`config.mk`:
```
export PLATFORM = asap7
export DESIGN_NAME = axil_data_master
export DESIGN_NICKNAME = d
export VERILOG_FILES = /design/src/rtl/axil_data_master.sv
export SDC_FILE = /design/constraint.sdc
export NUM_CORES = 1
export LEC_CHECK = 0
export BUFFER_PORTS_ARGS = -buffer_cell BUFx2_ASAP7_75t_R
export CAP_MARGIN = 40
export CORE_ASPECT_RATIO = 0.6
export CORE_MARGIN = 0.75
export CORE_UTILIZATION = 50
export CORNER = WC
export DETAILED_ROUTE_END_ITERATION = 12
export PLACE_DENSITY = 0.79
export SLEW_MARGIN = 40
export SYNTH_ARGS = -nofsm -noshare
export SYNTH_HDL_FRONTEND = slang
export SYNTH_SLANG_ARGS = --single-unit
```
`constraint.sdc`:
```
# times in ps, capacitances in fF
create_clock -name aclk -period 1040 [get_ports aclk]
set_clock_uncertainty 20 [all_clocks]
set_input_delay 156 -clock aclk [delete_from_list [all_inputs] [get_ports aclk]]
set_output_delay 156 -clock aclk [all_outputs]
set_load 1 [all_outputs]
```
`src/rtl/axil_data_master.sv`:
```
// rtl/axil_data_master.sv - AXI4-Lite master issuing one CPU load or store at a time
module axil_data_master #(
    parameter int ADDR_W         = 32,
    parameter int DATA_W         = 32,
    parameter int TIMEOUT_CYCLES = 1024
) (
    input  logic                aclk,
    input  logic                areset,
    input  logic                req_valid,
    output logic                req_ready,
    input  logic                req_write,
    input  logic [ADDR_W-1:0]   req_addr,
    input  logic [DATA_W-1:0]   req_wdata,
    input  logic [DATA_W/8-1:0] req_wstrb,
    output logic                rsp_valid,
    output logic [DATA_W-1:0]   rsp_rdata,
    output logic                rsp_err,
    output logic                rsp_timeout,
    output logic [ADDR_W-1:0]   m_axi_awaddr,
    output logic [2:0]          m_axi_awprot,
    output logic                m_axi_awvalid,
    input  logic                m_axi_awready,
    output logic [DATA_W-1:0]   m_axi_wdata,
    output logic [DATA_W/8-1:0] m_axi_wstrb,
    output logic                m_axi_wvalid,
    input  logic                m_axi_wready,
    input  logic [1:0]          m_axi_bresp,
    input  logic                m_axi_bvalid,
    output logic                m_axi_bready,
    output logic [ADDR_W-1:0]   m_axi_araddr,
    output logic [2:0]          m_axi_arprot,
    output logic                m_axi_arvalid,
    input  logic                m_axi_arready,
    input  logic [DATA_W-1:0]   m_axi_rdata,
    input  logic [1:0]          m_axi_rresp,
    input  logic                m_axi_rvalid,
    output logic                m_axi_rready
);

    localparam int STRB_W    = DATA_W / 8;
    localparam int CNT_W     = (TIMEOUT_CYCLES > 1) ? $clog2(TIMEOUT_CYCLES) : 1;
    localparam int TO_LAST_I = (TIMEOUT_CYCLES > 0) ? TIMEOUT_CYCLES - 1 : 0;
    localparam logic [CNT_W-1:0] TO_LAST = CNT_W'(TO_LAST_I);
    localparam bit   TO_EN   = (TIMEOUT_CYCLES != 0);

    typedef enum logic [2:0] {IDLE, WR_REQ, WR_RESP, RD_ADDR, RD_DATA} state_t;

    state_t              state_q, state_d;
    logic                aw_done_q, aw_done_d, w_done_q, w_done_d;
    logic                awvalid_q, awvalid_d, wvalid_q, wvalid_d, bready_q, bready_d;
    logic                arvalid_q, arvalid_d, rready_q, rready_d;
    logic [ADDR_W-1:0]   awaddr_q, awaddr_d, araddr_q, araddr_d;
    logic [DATA_W-1:0]   wdata_q, wdata_d, rdata_q, rdata_d;
    logic [STRB_W-1:0]   wstrb_q, wstrb_d;
    logic                rsp_valid_q, rsp_valid_d, rsp_err_q, rsp_err_d;
    logic                rsp_timeout_q, rsp_timeout_d;
    logic [CNT_W-1:0]    cnt_q, cnt_d;
    logic                aw_hs, w_hs, b_hs, ar_hs, r_hs, final_hs, timeout_hit;

    assign aw_hs    = awvalid_q & m_axi_awready;
    assign w_hs     = wvalid_q & m_axi_wready;
    assign b_hs     = bready_q & m_axi_bvalid;
    assign ar_hs    = arvalid_q & m_axi_arready;
    assign r_hs     = rready_q & m_axi_rvalid;
    // bready/rready are only ever high in their response states
    assign final_hs = b_hs | r_hs;
    assign timeout_hit = TO_EN && (state_q != IDLE) && (cnt_q == TO_LAST);

    always_comb begin
        state_d       = state_q;
        aw_done_d     = aw_done_q;
        w_done_d      = w_done_q;
        awvalid_d     = awvalid_q;
        wvalid_d      = wvalid_q;
        bready_d      = bready_q;
        arvalid_d     = arvalid_q;
        rready_d      = rready_q;
        awaddr_d      = awaddr_q;
        araddr_d      = araddr_q;
        wdata_d       = wdata_q;
        wstrb_d       = wstrb_q;
        rdata_d       = rdata_q;
        rsp_valid_d   = 1'b0;
        rsp_err_d     = 1'b0;
        rsp_timeout_d = 1'b0;
        cnt_d         = (state_q == IDLE) ? '0 : cnt_q + 1'b1;

        case (state_q)
            IDLE: begin
                if (req_valid) begin
                    if (req_write) begin
                        awaddr_d  = req_addr;
                        wdata_d   = req_wdata;
                        wstrb_d   = req_wstrb;
                        awvalid_d = 1'b1;
                        wvalid_d  = 1'b1;
                        aw_done_d = 1'b0;
                        w_done_d  = 1'b0;
                        state_d   = WR_REQ;
                    end else begin
                        araddr_d  = req_addr;
                        arvalid_d = 1'b1;
                        state_d   = RD_ADDR;
                    end
                end
            end
            WR_REQ: begin
                if (aw_hs) begin
                    awvalid_d = 1'b0;
                    aw_done_d = 1'b1;
                end
                if (w_hs) begin
                    wvalid_d = 1'b0;
                    w_done_d = 1'b1;
                end
                if ((aw_done_q | aw_hs) && (w_done_q | w_hs)) begin
                    bready_d = 1'b1;
                    state_d  = WR_RESP;
                end
            end
            WR_RESP: begin
                if (b_hs) begin
                    bready_d    = 1'b0;
                    rsp_valid_d = 1'b1;
                    rsp_err_d   = (m_axi_bresp != 2'b00);
                    state_d     = IDLE;
                end
            end
            RD_ADDR: begin
                if (ar_hs) begin
                    arvalid_d = 1'b0;
                    rready_d  = 1'b1;
                    state_d   = RD_DATA;
                end
            end
            RD_DATA: begin
                if (r_hs) begin
                    rready_d    = 1'b0;
                    rdata_d     = m_axi_rdata;
                    rsp_valid_d = 1'b1;
                    rsp_err_d   = (m_axi_rresp != 2'b00);
                    state_d     = IDLE;
                end
            end
            default: state_d = IDLE;
        endcase

        // Abandon the bus outright; a final handshake on the last cycle still wins
        if (timeout_hit && !final_hs) begin
            awvalid_d     = 1'b0;
            wvalid_d      = 1'b0;
            bready_d      = 1'b0;
            arvalid_d     = 1'b0;
            rready_d      = 1'b0;
            aw_done_d     = 1'b0;
            w_done_d      = 1'b0;
            rsp_valid_d   = 1'b1;
            rsp_err_d     = 1'b1;
            rsp_timeout_d = 1'b1;
            state_d       = IDLE;
        end
    end

    always_ff @(posedge aclk) begin
        if (areset) begin
            state_q       <= IDLE;
            aw_done_q     <= 1'b0;
            w_done_q      <= 1'b0;
            awvalid_q     <= 1'b0;
            wvalid_q      <= 1'b0;
            bready_q      <= 1'b0;
            arvalid_q     <= 1'b0;
            rready_q      <= 1'b0;
            awaddr_q      <= '0;
            araddr_q      <= '0;
            wdata_q       <= '0;
            wstrb_q       <= '0;
            rdata_q       <= '0;
            rsp_valid_q   <= 1'b0;
            rsp_err_q     <= 1'b0;
            rsp_timeout_q <= 1'b0;
            cnt_q         <= '0;
        end else begin
            state_q       <= state_d;
            aw_done_q     <= aw_done_d;
            w_done_q      <= w_done_d;
            awvalid_q     <= awvalid_d;
            wvalid_q      <= wvalid_d;
            bready_q      <= bready_d;
            arvalid_q     <= arvalid_d;
            rready_q      <= rready_d;
            awaddr_q      <= awaddr_d;
            araddr_q      <= araddr_d;
            wdata_q       <= wdata_d;
            wstrb_q       <= wstrb_d;
            rdata_q       <= rdata_d;
            rsp_valid_q   <= rsp_valid_d;
            rsp_err_q     <= rsp_err_d;
            rsp_timeout_q <= rsp_timeout_d;
            cnt_q         <= cnt_d;
        end
    end

    assign req_ready     = (state_q == IDLE) && !areset;
    assign rsp_valid     = rsp_valid_q;
    assign rsp_rdata     = rdata_q;
    assign rsp_err       = rsp_err_q;
    assign rsp_timeout   = rsp_timeout_q;
    assign m_axi_awaddr  = awaddr_q;
    assign m_axi_awprot  = 3'b000;
    assign m_axi_awvalid = awvalid_q;
    assign m_axi_wdata   = wdata_q;
    assign m_axi_wstrb   = wstrb_q;
    assign m_axi_wvalid  = wvalid_q;
    assign m_axi_bready  = bready_q;
    assign m_axi_araddr  = araddr_q;
    assign m_axi_arprot  = 3'b000;
    assign m_axi_arvalid = arvalid_q;
    assign m_axi_rready  = rready_q;

endmodule

```
==> results of run 1 <==
state kept, by name, indices dropped and copies added (netlist names), 3 cells and up:
register and flops:
rsp_rdata 32, m_axi_wstrb 4, m_axi_awaddr 32, m_axi_araddr 32
m_axi_wdata 32, state_q 3, cnt_q 10
cells by family after synthesis:
family,count (synthesis),synth area share (%)
other,1,0.0431
xor gates and xnor gates,3,0.475
and+or+nand+nor,86,7.69
buffers and inverters,343,20.6
DFF,155,44.6
AOI/OAI and AO/OA,257,26.7
layout make-up:
type	instances	share of cell area, %
Clock inverter	6	0.487
Timing Repair Buffer	273	18.6
Multi-Input combinational cell	346	30.2
Tie cell	6	0.225
Clock buffer	25	4.19
Sequential cell	155	38.7
Inverter	149	5.63
Tap cell	80	2.00
synth_stat cells:
| library cell | instances |
|---|---|
| BUFx2 | 190 |
| DFFHQNx1 | 155 |
| INVx1 | 149 |
| OA211x2 | 136 |
| AO21x1 | 105 |
| NAND2x1 | 41 |
| AND3x1 | 16 |
| NOR2x1 | 8 |
| AND2x2 | 7 |
| OA21x2 | 6 |
| AOI21x1 | 4 |
| OAI21x1 | 3 |
| OR3x1 | 3 |
| XOR2x2 | 3 |
| AND5x1 | 2 |
| BUFx3 | 2 |
| BUFx6f | 2 |
| OR2x2 | 2 |
| OR3x2 | 2 |
| OR4x1 | 2 |
| AND2x4 | 1 |
| AO221x1 | 1 |
| AOI211x1 | 1 |
| NOR3x1 | 1 |
| OA31x2 | 1 |
| OR5x1 | 1 |
| TIELOx1 | 1 |
worst min path at each step:
stage / cells past startpoint / start / slack (ps) / endpoint
global route: 2 / areset / 43 / rsp_err$_SDFF_PP0_
detailed placement: 2 / cnt_q[6]$_SDFF_PP0_ / 77 / cnt_q[6]$_SDFF_PP0_
floorplan: 2 / cnt_q[4]$_SDFF_PP0_ / 74 / cnt_q[4]$_SDFF_PP0_
global placement: 2 / cnt_q[6]$_SDFF_PP0_ / 76 / cnt_q[6]$_SDFF_PP0_
CTS: 2 / areset / 45 / rsp_err$_SDFF_PP0_
finish: 2 / areset / 49 / rsp_err$_SDFF_PP0_
metal layers:
metal / part of all wire, % / track usage, %
M6: 0 / 0
M3: 39 / 16.6
M5: 5.0 / 3.30
M7: 0 / 0
M2: 40 / 25.0
M4: 16 / 5.26
critical path, stage by stage (launching register included):
cell      delay (ps)
DFFHQNx1         119
AND3x1            75
AND2x2           106
BUFx5             88
BUFx10            52
BUFx16f           41
AO21x1            34
OA211x2           38
report_power, final:
part	leakage (nW)	internal [mW]	switching (mW)	total [mW]
registers	408	0.158	0.00389	0.163
logic	1110	0.0438	0.0361	0.0810
clock network	110	0.0787	0.0534	0.132
stage by stage:
| stage | instance area, µm² | cells | power [mW] | worst slack [ps] |
|---|---|---|---|---|
| detailed placement | 109 | 999 | 0.245 | 455 |
| global route | 117 | 1040 | 0.387 | 405 |
| floorplan | 102 | 850 | 0.233 | 572 |
| finish | 117 | 1040 | 0.376 | 424 |
| global placement | 109 | 997 | 0.244 | 456 |
| CTS | 115 | 1030 | 0.374 | 455 |
==> results.md, run 1 <==
* Die area at between 200 and 250 µm²
* 1st-pass router iterations at 4
* Post-DR wirelength/cell at around 2 µm
* Post_cts resized at 0
* TritonCTS Buffers at 17
* Crit path arrival time at just under 700 ps
* Antenna cells at 0
* Clk slew on worst S/H paths at roughly 23 ps
* Critical path class: flip-flop to flip-flop
* Synthesized cell area at slightly above 100 µm²
* Vias per cell at 7.00
* CP required at ~1100 ps
* Post-synthesis cell type count at 27
* Commonest non-fill, non-tap cell in the layout: BUFx2
* Register area at about 45 µm²
* Post-synth top area share at between 40 and 50%
* Most frequent cells in the layout: BUFx2 (260), DFFHQNx1 (155), INVx1 (147)
* Status: completed
* Fillcell total at about 1k
* CP Capture Point: m_axi_araddr[25]$_SDFFE_PP0P_
* Final Hold Fails at 0
* Routed wl M3 at about 830 µm
* Hold-fix buffers, CTS at 0
* WL final at around 2100 µm
* Die W at just under 20 µm
* Detailed Route Iter0 Violations at 243
* Area of the multi-input gates at 35.3 µm²
* Final period util at between 50% and 60%
* Total number of vias at about 7.3k
* Worst Setup SP: state_q[2]$_SDFFE_PP0P_
* Warnings, synthesis at 1
* Power per cell area at 3220 nW/µm²
* Reg-to-reg startpoint: state_q[2]$_SDFFE_PP0P_
* Clock sink total at roughly 160
* R2R Setup Slk at 424 ps
* Detailed-placement wirelength estimate at approximately 1500 µm
* PortBufs at about 250
* CTS tree: built
* Hold WC Path Type: input port to flip-flop
* Slew @ Worst Pin at 177 ps
* All-Layer GR Usage at roughly 10%
* Hold_ws at roughly 49 ps
* Setup TNS at 0 ps
* Antenna Nets Post-Route at 0
* Root Driver: BUFx4
* Fmax at 1620 MHz
* Largest net degree at the start of global routing at 76
* Synth top area cells: DFFHQNx1 (45%), OA211x2 (16%), BUFx2 (14%)
* IO Count at between 200 and 300
* Setup bufs post-CTS at 0
* Synthesized instance count at around 850
* M4 routed WL at 330 µm
* Overflow after GRT at 0
* RSZ-0062 raised after global routing: no
* Register-to-Register Path Depth at 7
* Clk buf depth at 2
* Fraction of layout cells with a size suffix above 1 at 48.3%
* Maxcap violations at 0
* Core area at about 200 µm²
* Routability cong. at around 0.57
* Initial Util at ~51%
* Final Max Slew Viols at 0
* FF+latch count, synth at 155
* Number of global-route vias before repair at about 6.5k
* Max rail drop VDD at between 0.001 and 0.0015 V
* Critical path endpoint category: flip-flop
* Num rows at 40
* Nets at around 1.1k
* Seq/Total Area, Yosys at between 40 and 50%
* Global-route wire length before repair at 3170 µm
* Wl on M2 at 845 µm
* Drt drc at 0
* Area leader, netlist: DFFHQNx1
* RR Endpoint: m_axi_araddr[25]$_SDFFE_PP0P_
* Startpoint Class: flip-flop
* Max FO, Critical Path at 38
* Worst slew margin at ~45%
* Avg Cell Area, Syn at roughly 0.12 µm²
* Area grow syn2layout at 15.3%
* H-tree lvl count at 4
* Worst skew pair latency at ~120 ps
* Leakage power figure at roughly 1600 nW
* Final setup vio count at 0
* Die height at approximately 13 µm
* Tmin final at roughly 620 ps
* Fin util at approximately three fifths
Note: power is estimated with default switching activity, not from simulation.
==> run 2: changes to the inputs <==
- CORE_UTILIZATION: 50 -> 47
- PLACE_DENSITY: 0.79 -> 0.78
- clock period: 1040 -> 530 ps (I/O delays scaled with it)
==> results.md, run 2 (same netlist as run 1, synthesis figures left out) <==
* CTS tree: built
* Worst skew pair latency at ~120 ps
* Fillcell total at roughly 1k
* Crit path setup slack, layout at between 40 and 50 ps
* Internal power at 0.542 mW
* Post-DR wirelength/cell at ~2 µm
* H-tree lvl count at 4
* Initial Util at 48.3%
* Most frequent cells in the layout: BUFx2 (362), DFFHQNx1 (155), INVx1 (147)
* Overflow after GRT at 0
* Share of total power in the clock network at approximately a third
* Antenna Nets Post-Route at 0
* Startpoint Class: flip-flop
* Vias per cell at just under 7
* RSZ-0062 raised after global routing: no
* Global-route wire length before repair at between 3000 and 4000 µm
* Routability cong. at between 0.5 and 0.6
* Hold Path Origin: m_axi_wready
* Setup bufs post-CTS at 0
* Die height at 12.9 µm
* PortBufs at between 200 and 300
* Final setup vio count at 0
* Maxcap violations at 0
* R2R Setup Slk at between 40 and 50 ps
* Area grow syn2layout at 20.7%
* Register-to-Register Path Depth at 6
* Max rail drop VDD at between 0.002 and 0.0025 V
* Detailed Route Iter0 Violations at about 180
* Non-Filler Instances at approximately 1.1k
* All-Layer GR Usage at about a tenth
* Power per cell area at ~5900 nW/µm²
* Fmax at 2050 MHz
* Core area at roughly 210 µm²
* Hold endpoint: m_axi_wvalid$_SDFFE_PP0P_
* Reg power frac at about 44%
* Number of global-route vias before repair at roughly 7.3k
* Total number of vias at ~7.7k
* Fin util at ~58%
* Tmin final at 488 ps
* DP Cell Count at ~1k
* Hold WC Path Type: input port to flip-flop
* Final Hold Fails at 0
* Num rows at just over 40
* Critical path endpoint category: flip-flop
* Combinational Power Share at 22.6%
* Crit path arrival time at 572 ps
* Final period util at between 90% and 100%
* Status: completed
* Final Max Slew Viols at 0
* Root Driver: BUFx4
* CP required at around 600 ps
* WL final at roughly 2200 µm
* Leakage power figure at ~1700 nW
* IO Count at 260
* Dpl ws at 65.6 ps
* Fraction of layout cells with a size suffix above 1 at 53.1%
* Worst slew margin at roughly 48%
* Clock sink total at 155
* M4 routed WL at 320 µm
* Reg-to-reg startpoint: cnt_q[1]$_SDFF_PP0_
* 1st-pass router iterations at 4
* Hold_ws at 6.38 ps
* RR Endpoint: rsp_err$_SDFF_PP0_
* Antenna cells at 0
* Sw Pwr at around 0.18 mW
* Detailed-placement wirelength estimate at approximately 1500 µm
* Clk buf depth at 2
* Routed wl M3 at ~920 µm
* TritonCTS Buffers at 17
* Setup TNS at 0 ps
* Largest net degree at the start of global routing at 73
* Die W at just over 20 µm
* Max FO, Critical Path at 6
* Sw frac at approximately 25%
* Clk slew on worst S/H paths at about 22 ps
* Worst Hold Depth at 4
* Nets at 1160
* Wl on M2 at 878 µm
* Slew @ Worst Pin at 167 ps
* Die area at around 260 µm²
* Critical path class: flip-flop to flip-flop
* Commonest non-fill, non-tap cell in the layout: BUFx2
* Drt drc at 0
==> run 2: worst max-delay path by stage <==
stage                                        from                            end
after detailed placement  state_q[2]$_SDFFE_PP0P_   m_axi_awaddr[9]$_SDFFE_PP0P_
after floorplan               cnt_q[0]$_SDFF_PP0_         aw_done_q$_SDFFE_PP0P_
after global routing      state_q[2]$_SDFFE_PP0P_                      req_ready
after global placement    state_q[2]$_SDFFE_PP0P_  m_axi_awaddr[26]$_SDFFE_PP0P_
final                         cnt_q[1]$_SDFF_PP0_             rsp_err$_SDFF_PP0_
after CTS                     cnt_q[1]$_SDFF_PP0_             rsp_err$_SDFF_PP0_
==> run 2: what timing repair did <==
item	CTS	global route
hold endpoints to repair	137	1
gates resized for setup	0	0
hold buffers	105	1
==> run 2: power groups by stage <==
stage	Sequential [mW]	Combinational [mW]	Clock (mW)
floorplan	0.327	0.129	0
global placement	0.327	0.151	0
detailed placement	0.328	0.153	0
CTS	0.319	0.164	0.243
global route	0.319	0.173	0.254
finish	0.318	0.164	0.241
==> run 2: worst max-delay path, stage by stage (launching register included) <==
cell      delay (ps)
DFFHQNx1          98
OR5x1             90
OR3x2             74
OR3x2             75
OA211x2           67
NOR2x1            16
BUFx2             26
==> run 2: cell type report <==
class	count	area, µm²	area share (%)
Clock buffer	24	4.59	3.75
Clock inverter	5	0.365	0.298
Inverter	149	6.56	5.36
Multi-Input combinational cell	346	35.3	28.8
Sequential cell	155	45.2	36.9
Tap cell	82	2.39	1.95
Tie cell	6	0.262	0.214
Timing Repair Buffer	372	27.7	22.6
==> run 2: per-layer routing <==
layer / GRT usage, % / part of all wire, %
M7: 0 / 0
M6: 0 / 0
M5: 3.11 / 4.4
M4: 4.90 / 14
M2: 24.4 / 40
M3: 18.0 / 42
==> run 2: stage by stage <==
stage          power (mW)  instance area [µm²]
6_report            0.723                  122
3_5_place_dp        0.480                  110
2_1_floorplan       0.456                  102
5_1_grt             0.746                  122
4_1_cts             0.726                  122
3_3_place_gp        0.479                  110
==> run 3: changes to the inputs <==
- CORE_ASPECT_RATIO: 0.6 -> default
==> results.md, run 3 (same netlist as run 1, synthesis figures left out) <==
* Largest net degree at the start of global routing at 64
* M3 usage at between 15 and 20%
* Fin util at about three fifths
* Worst slew margin at approximately 43%
* Core area at approximately 210 µm²
* Crit path arrival time at about 570 ps
* Leakage power figure at approximately 1700 nW
* Detailed Route Iter0 Violations at 167
* Die W at 16.2 µm
* H-tree lvl count at 4
* CP required at 611 ps
* Root Driver: BUFx4
* Max rail drop VDD at roughly 0.0019 V
* Detailed-placement wirelength estimate at ~1500 µm
* Number of global-route vias before repair at between 7k and 8k
* Register area at 45.2 µm²
* Slowest cell on the critical path: DFFHQNx1
* Hold WC Path Type: input port to flip-flop
* M4 Use GR at under 10%
* Routing usage on M2 at between 20% and 30%
* Worst Path Buf+Inv at 1
* TritonCTS Buffers at 17
* Final setup vio count at 0
* Fillcell total at approximately 1.1k
* Slew @ Worst Pin at between 150 and 200 ps
* WL final at about 2200 µm
* Status: completed
* Startpoint Class: flip-flop
* CTS tree: built
* Critical path endpoint category: flip-flop
* Initial Util at between 40% and 50%
* Routability cong. at around 0.56
* Total number of vias at 7634
* Fmax at just over 2000 MHz
* Area grow syn2layout at 22.2%
* IO Count at 260
* Clk buf depth at 2
* 1st-pass router iterations at 4
* Area of the multi-input gates at 35.3 µm²
* Clk slew on worst S/H paths at 23 ps
* Power per cell area at ~6000 nW/µm²
* Die area at between 200 and 300 µm²
* Die height at 16.2 µm
* Fraction of layout cells with a size suffix above 1 at between 50% and 60%
* Setup TNS at 0 ps
* Crit-path leading delay family: simple AND/OR/NAND/NOR gates
* CP most frequent cell: OR3x2
* PortBufs at approximately 250
* Crit path cell chain: OR5x1 > OR3x2 > OR3x2 > OA211x2 > NOR2x1 > BUFx2
* Post_cts resized at 0
* Max FO, Critical Path at 6
* RSZ-0062 raised after global routing: no
* Critical path class: flip-flop to flip-flop
* Tmin final at 488 ps
* Clock sink total at approximately 160
* Antenna Nets Post-Route at 0
* Nets at approximately 1.2k
* Drt drc at 0
* Commonest non-fill, non-tap cell in the layout: BUFx2
* Final period util at around 92%
* Worst skew pair latency at 122 ps
* Overflow after GRT at 0
* All-Layer GR Usage at 10.0%
* Global-route wire length before repair at 3470 µm
* Largest stage delay on the critical path at 102 ps
* Most frequent cells in the layout: BUFx2 (363), DFFHQNx1 (155), INVx1 (147)
* Antenna cells at 0
* Num rows at 54
* Vias per cell at about 6.5
* Maxcap violations at 0
* GRT busiest layer: M2
* Final Max Slew Viols at 0
* Post-DR wirelength/cell at about 1.9 µm
* Final Hold Fails at 0
run 3: layout make-up:
class,instances,share of cell area [%]
clock buffers,25,4.05
flip-flops and latches,155,36.5
repair buffers,373,22.4
clock inverters,5,0.565
tie cells,6,0.212
multi-input cells,346,28.5
well taps,108,2.54
inverters,149,5.29
run 3: power by group:
| part | total (mW) | switching [mW] | internal, mW |
|---|---|---|---|
| Combinational | 0.163 | 0.0732 | 0.0888 |
| Clock | 0.262 | 0.104 | 0.158 |
| Sequential | 0.319 | 0.00760 | 0.311 |
| Total | 0.744 | 0.185 | 0.557 |
run 3: timing repair:
| action | 4_1_cts | 5_1_grt |
|---|---|---|
| hold buffers | 105 | 0 |
| hold endpoints to repair | 137 | 0 |
| setup buffers | 0 | 0 |
run 3: worst register-to-register path, stage by stage, from the launching register on:
cell and delay, ps:
DFFHQNx1 102, OR5x1 88, OR3x2 74, OR3x2 74, OA211x2 67, NOR2x1 16, BUFx2 26
run 3: per-stage QoR:
stage / total power, mW / instances / instance area (µm²) / worst slack (ps) / hold WS, ps
floorplan: 0.456 / 850 / 102 / 65.0 / 54.5
global placement: 0.479 / 1030 / 110 / 69.6 / 76.2
detailed placement: 0.480 / 1030 / 110 / 67.0 / 77.7
CTS: 0.747 / 1165 / 124 / 43.3 / 2.81
global route: 0.765 / 1167 / 124 / 27.4 / 1.77
finish: 0.744 / 1167 / 124 / 42.1 / 7.09
run 3: layer usage:
layer	up-vias	routed length, µm
M1	3032	-
M2	3912	822
M3	526	1030
M4	164	200
M5	0	132
M6	0	0
M7	-	0
run 3: worst paths after layout:
path / start / endpoint / slack, ps / cells after the start
max: cnt_q[0]$_SDFF_PP0_ / rsp_err$_SDFF_PP0_ / 42 / 6
min: m_axi_wready / m_axi_wvalid$_SDFFE_PP0P_ / 7 / 4
max reg2reg: cnt_q[0]$_SDFF_PP0_ / rsp_err$_SDFF_PP0_ / 42 / 6
min reg2reg: cnt_q[4]$_SDFF_PP0_ / cnt_q[4]$_SDFF_PP0_ / 78 / 2
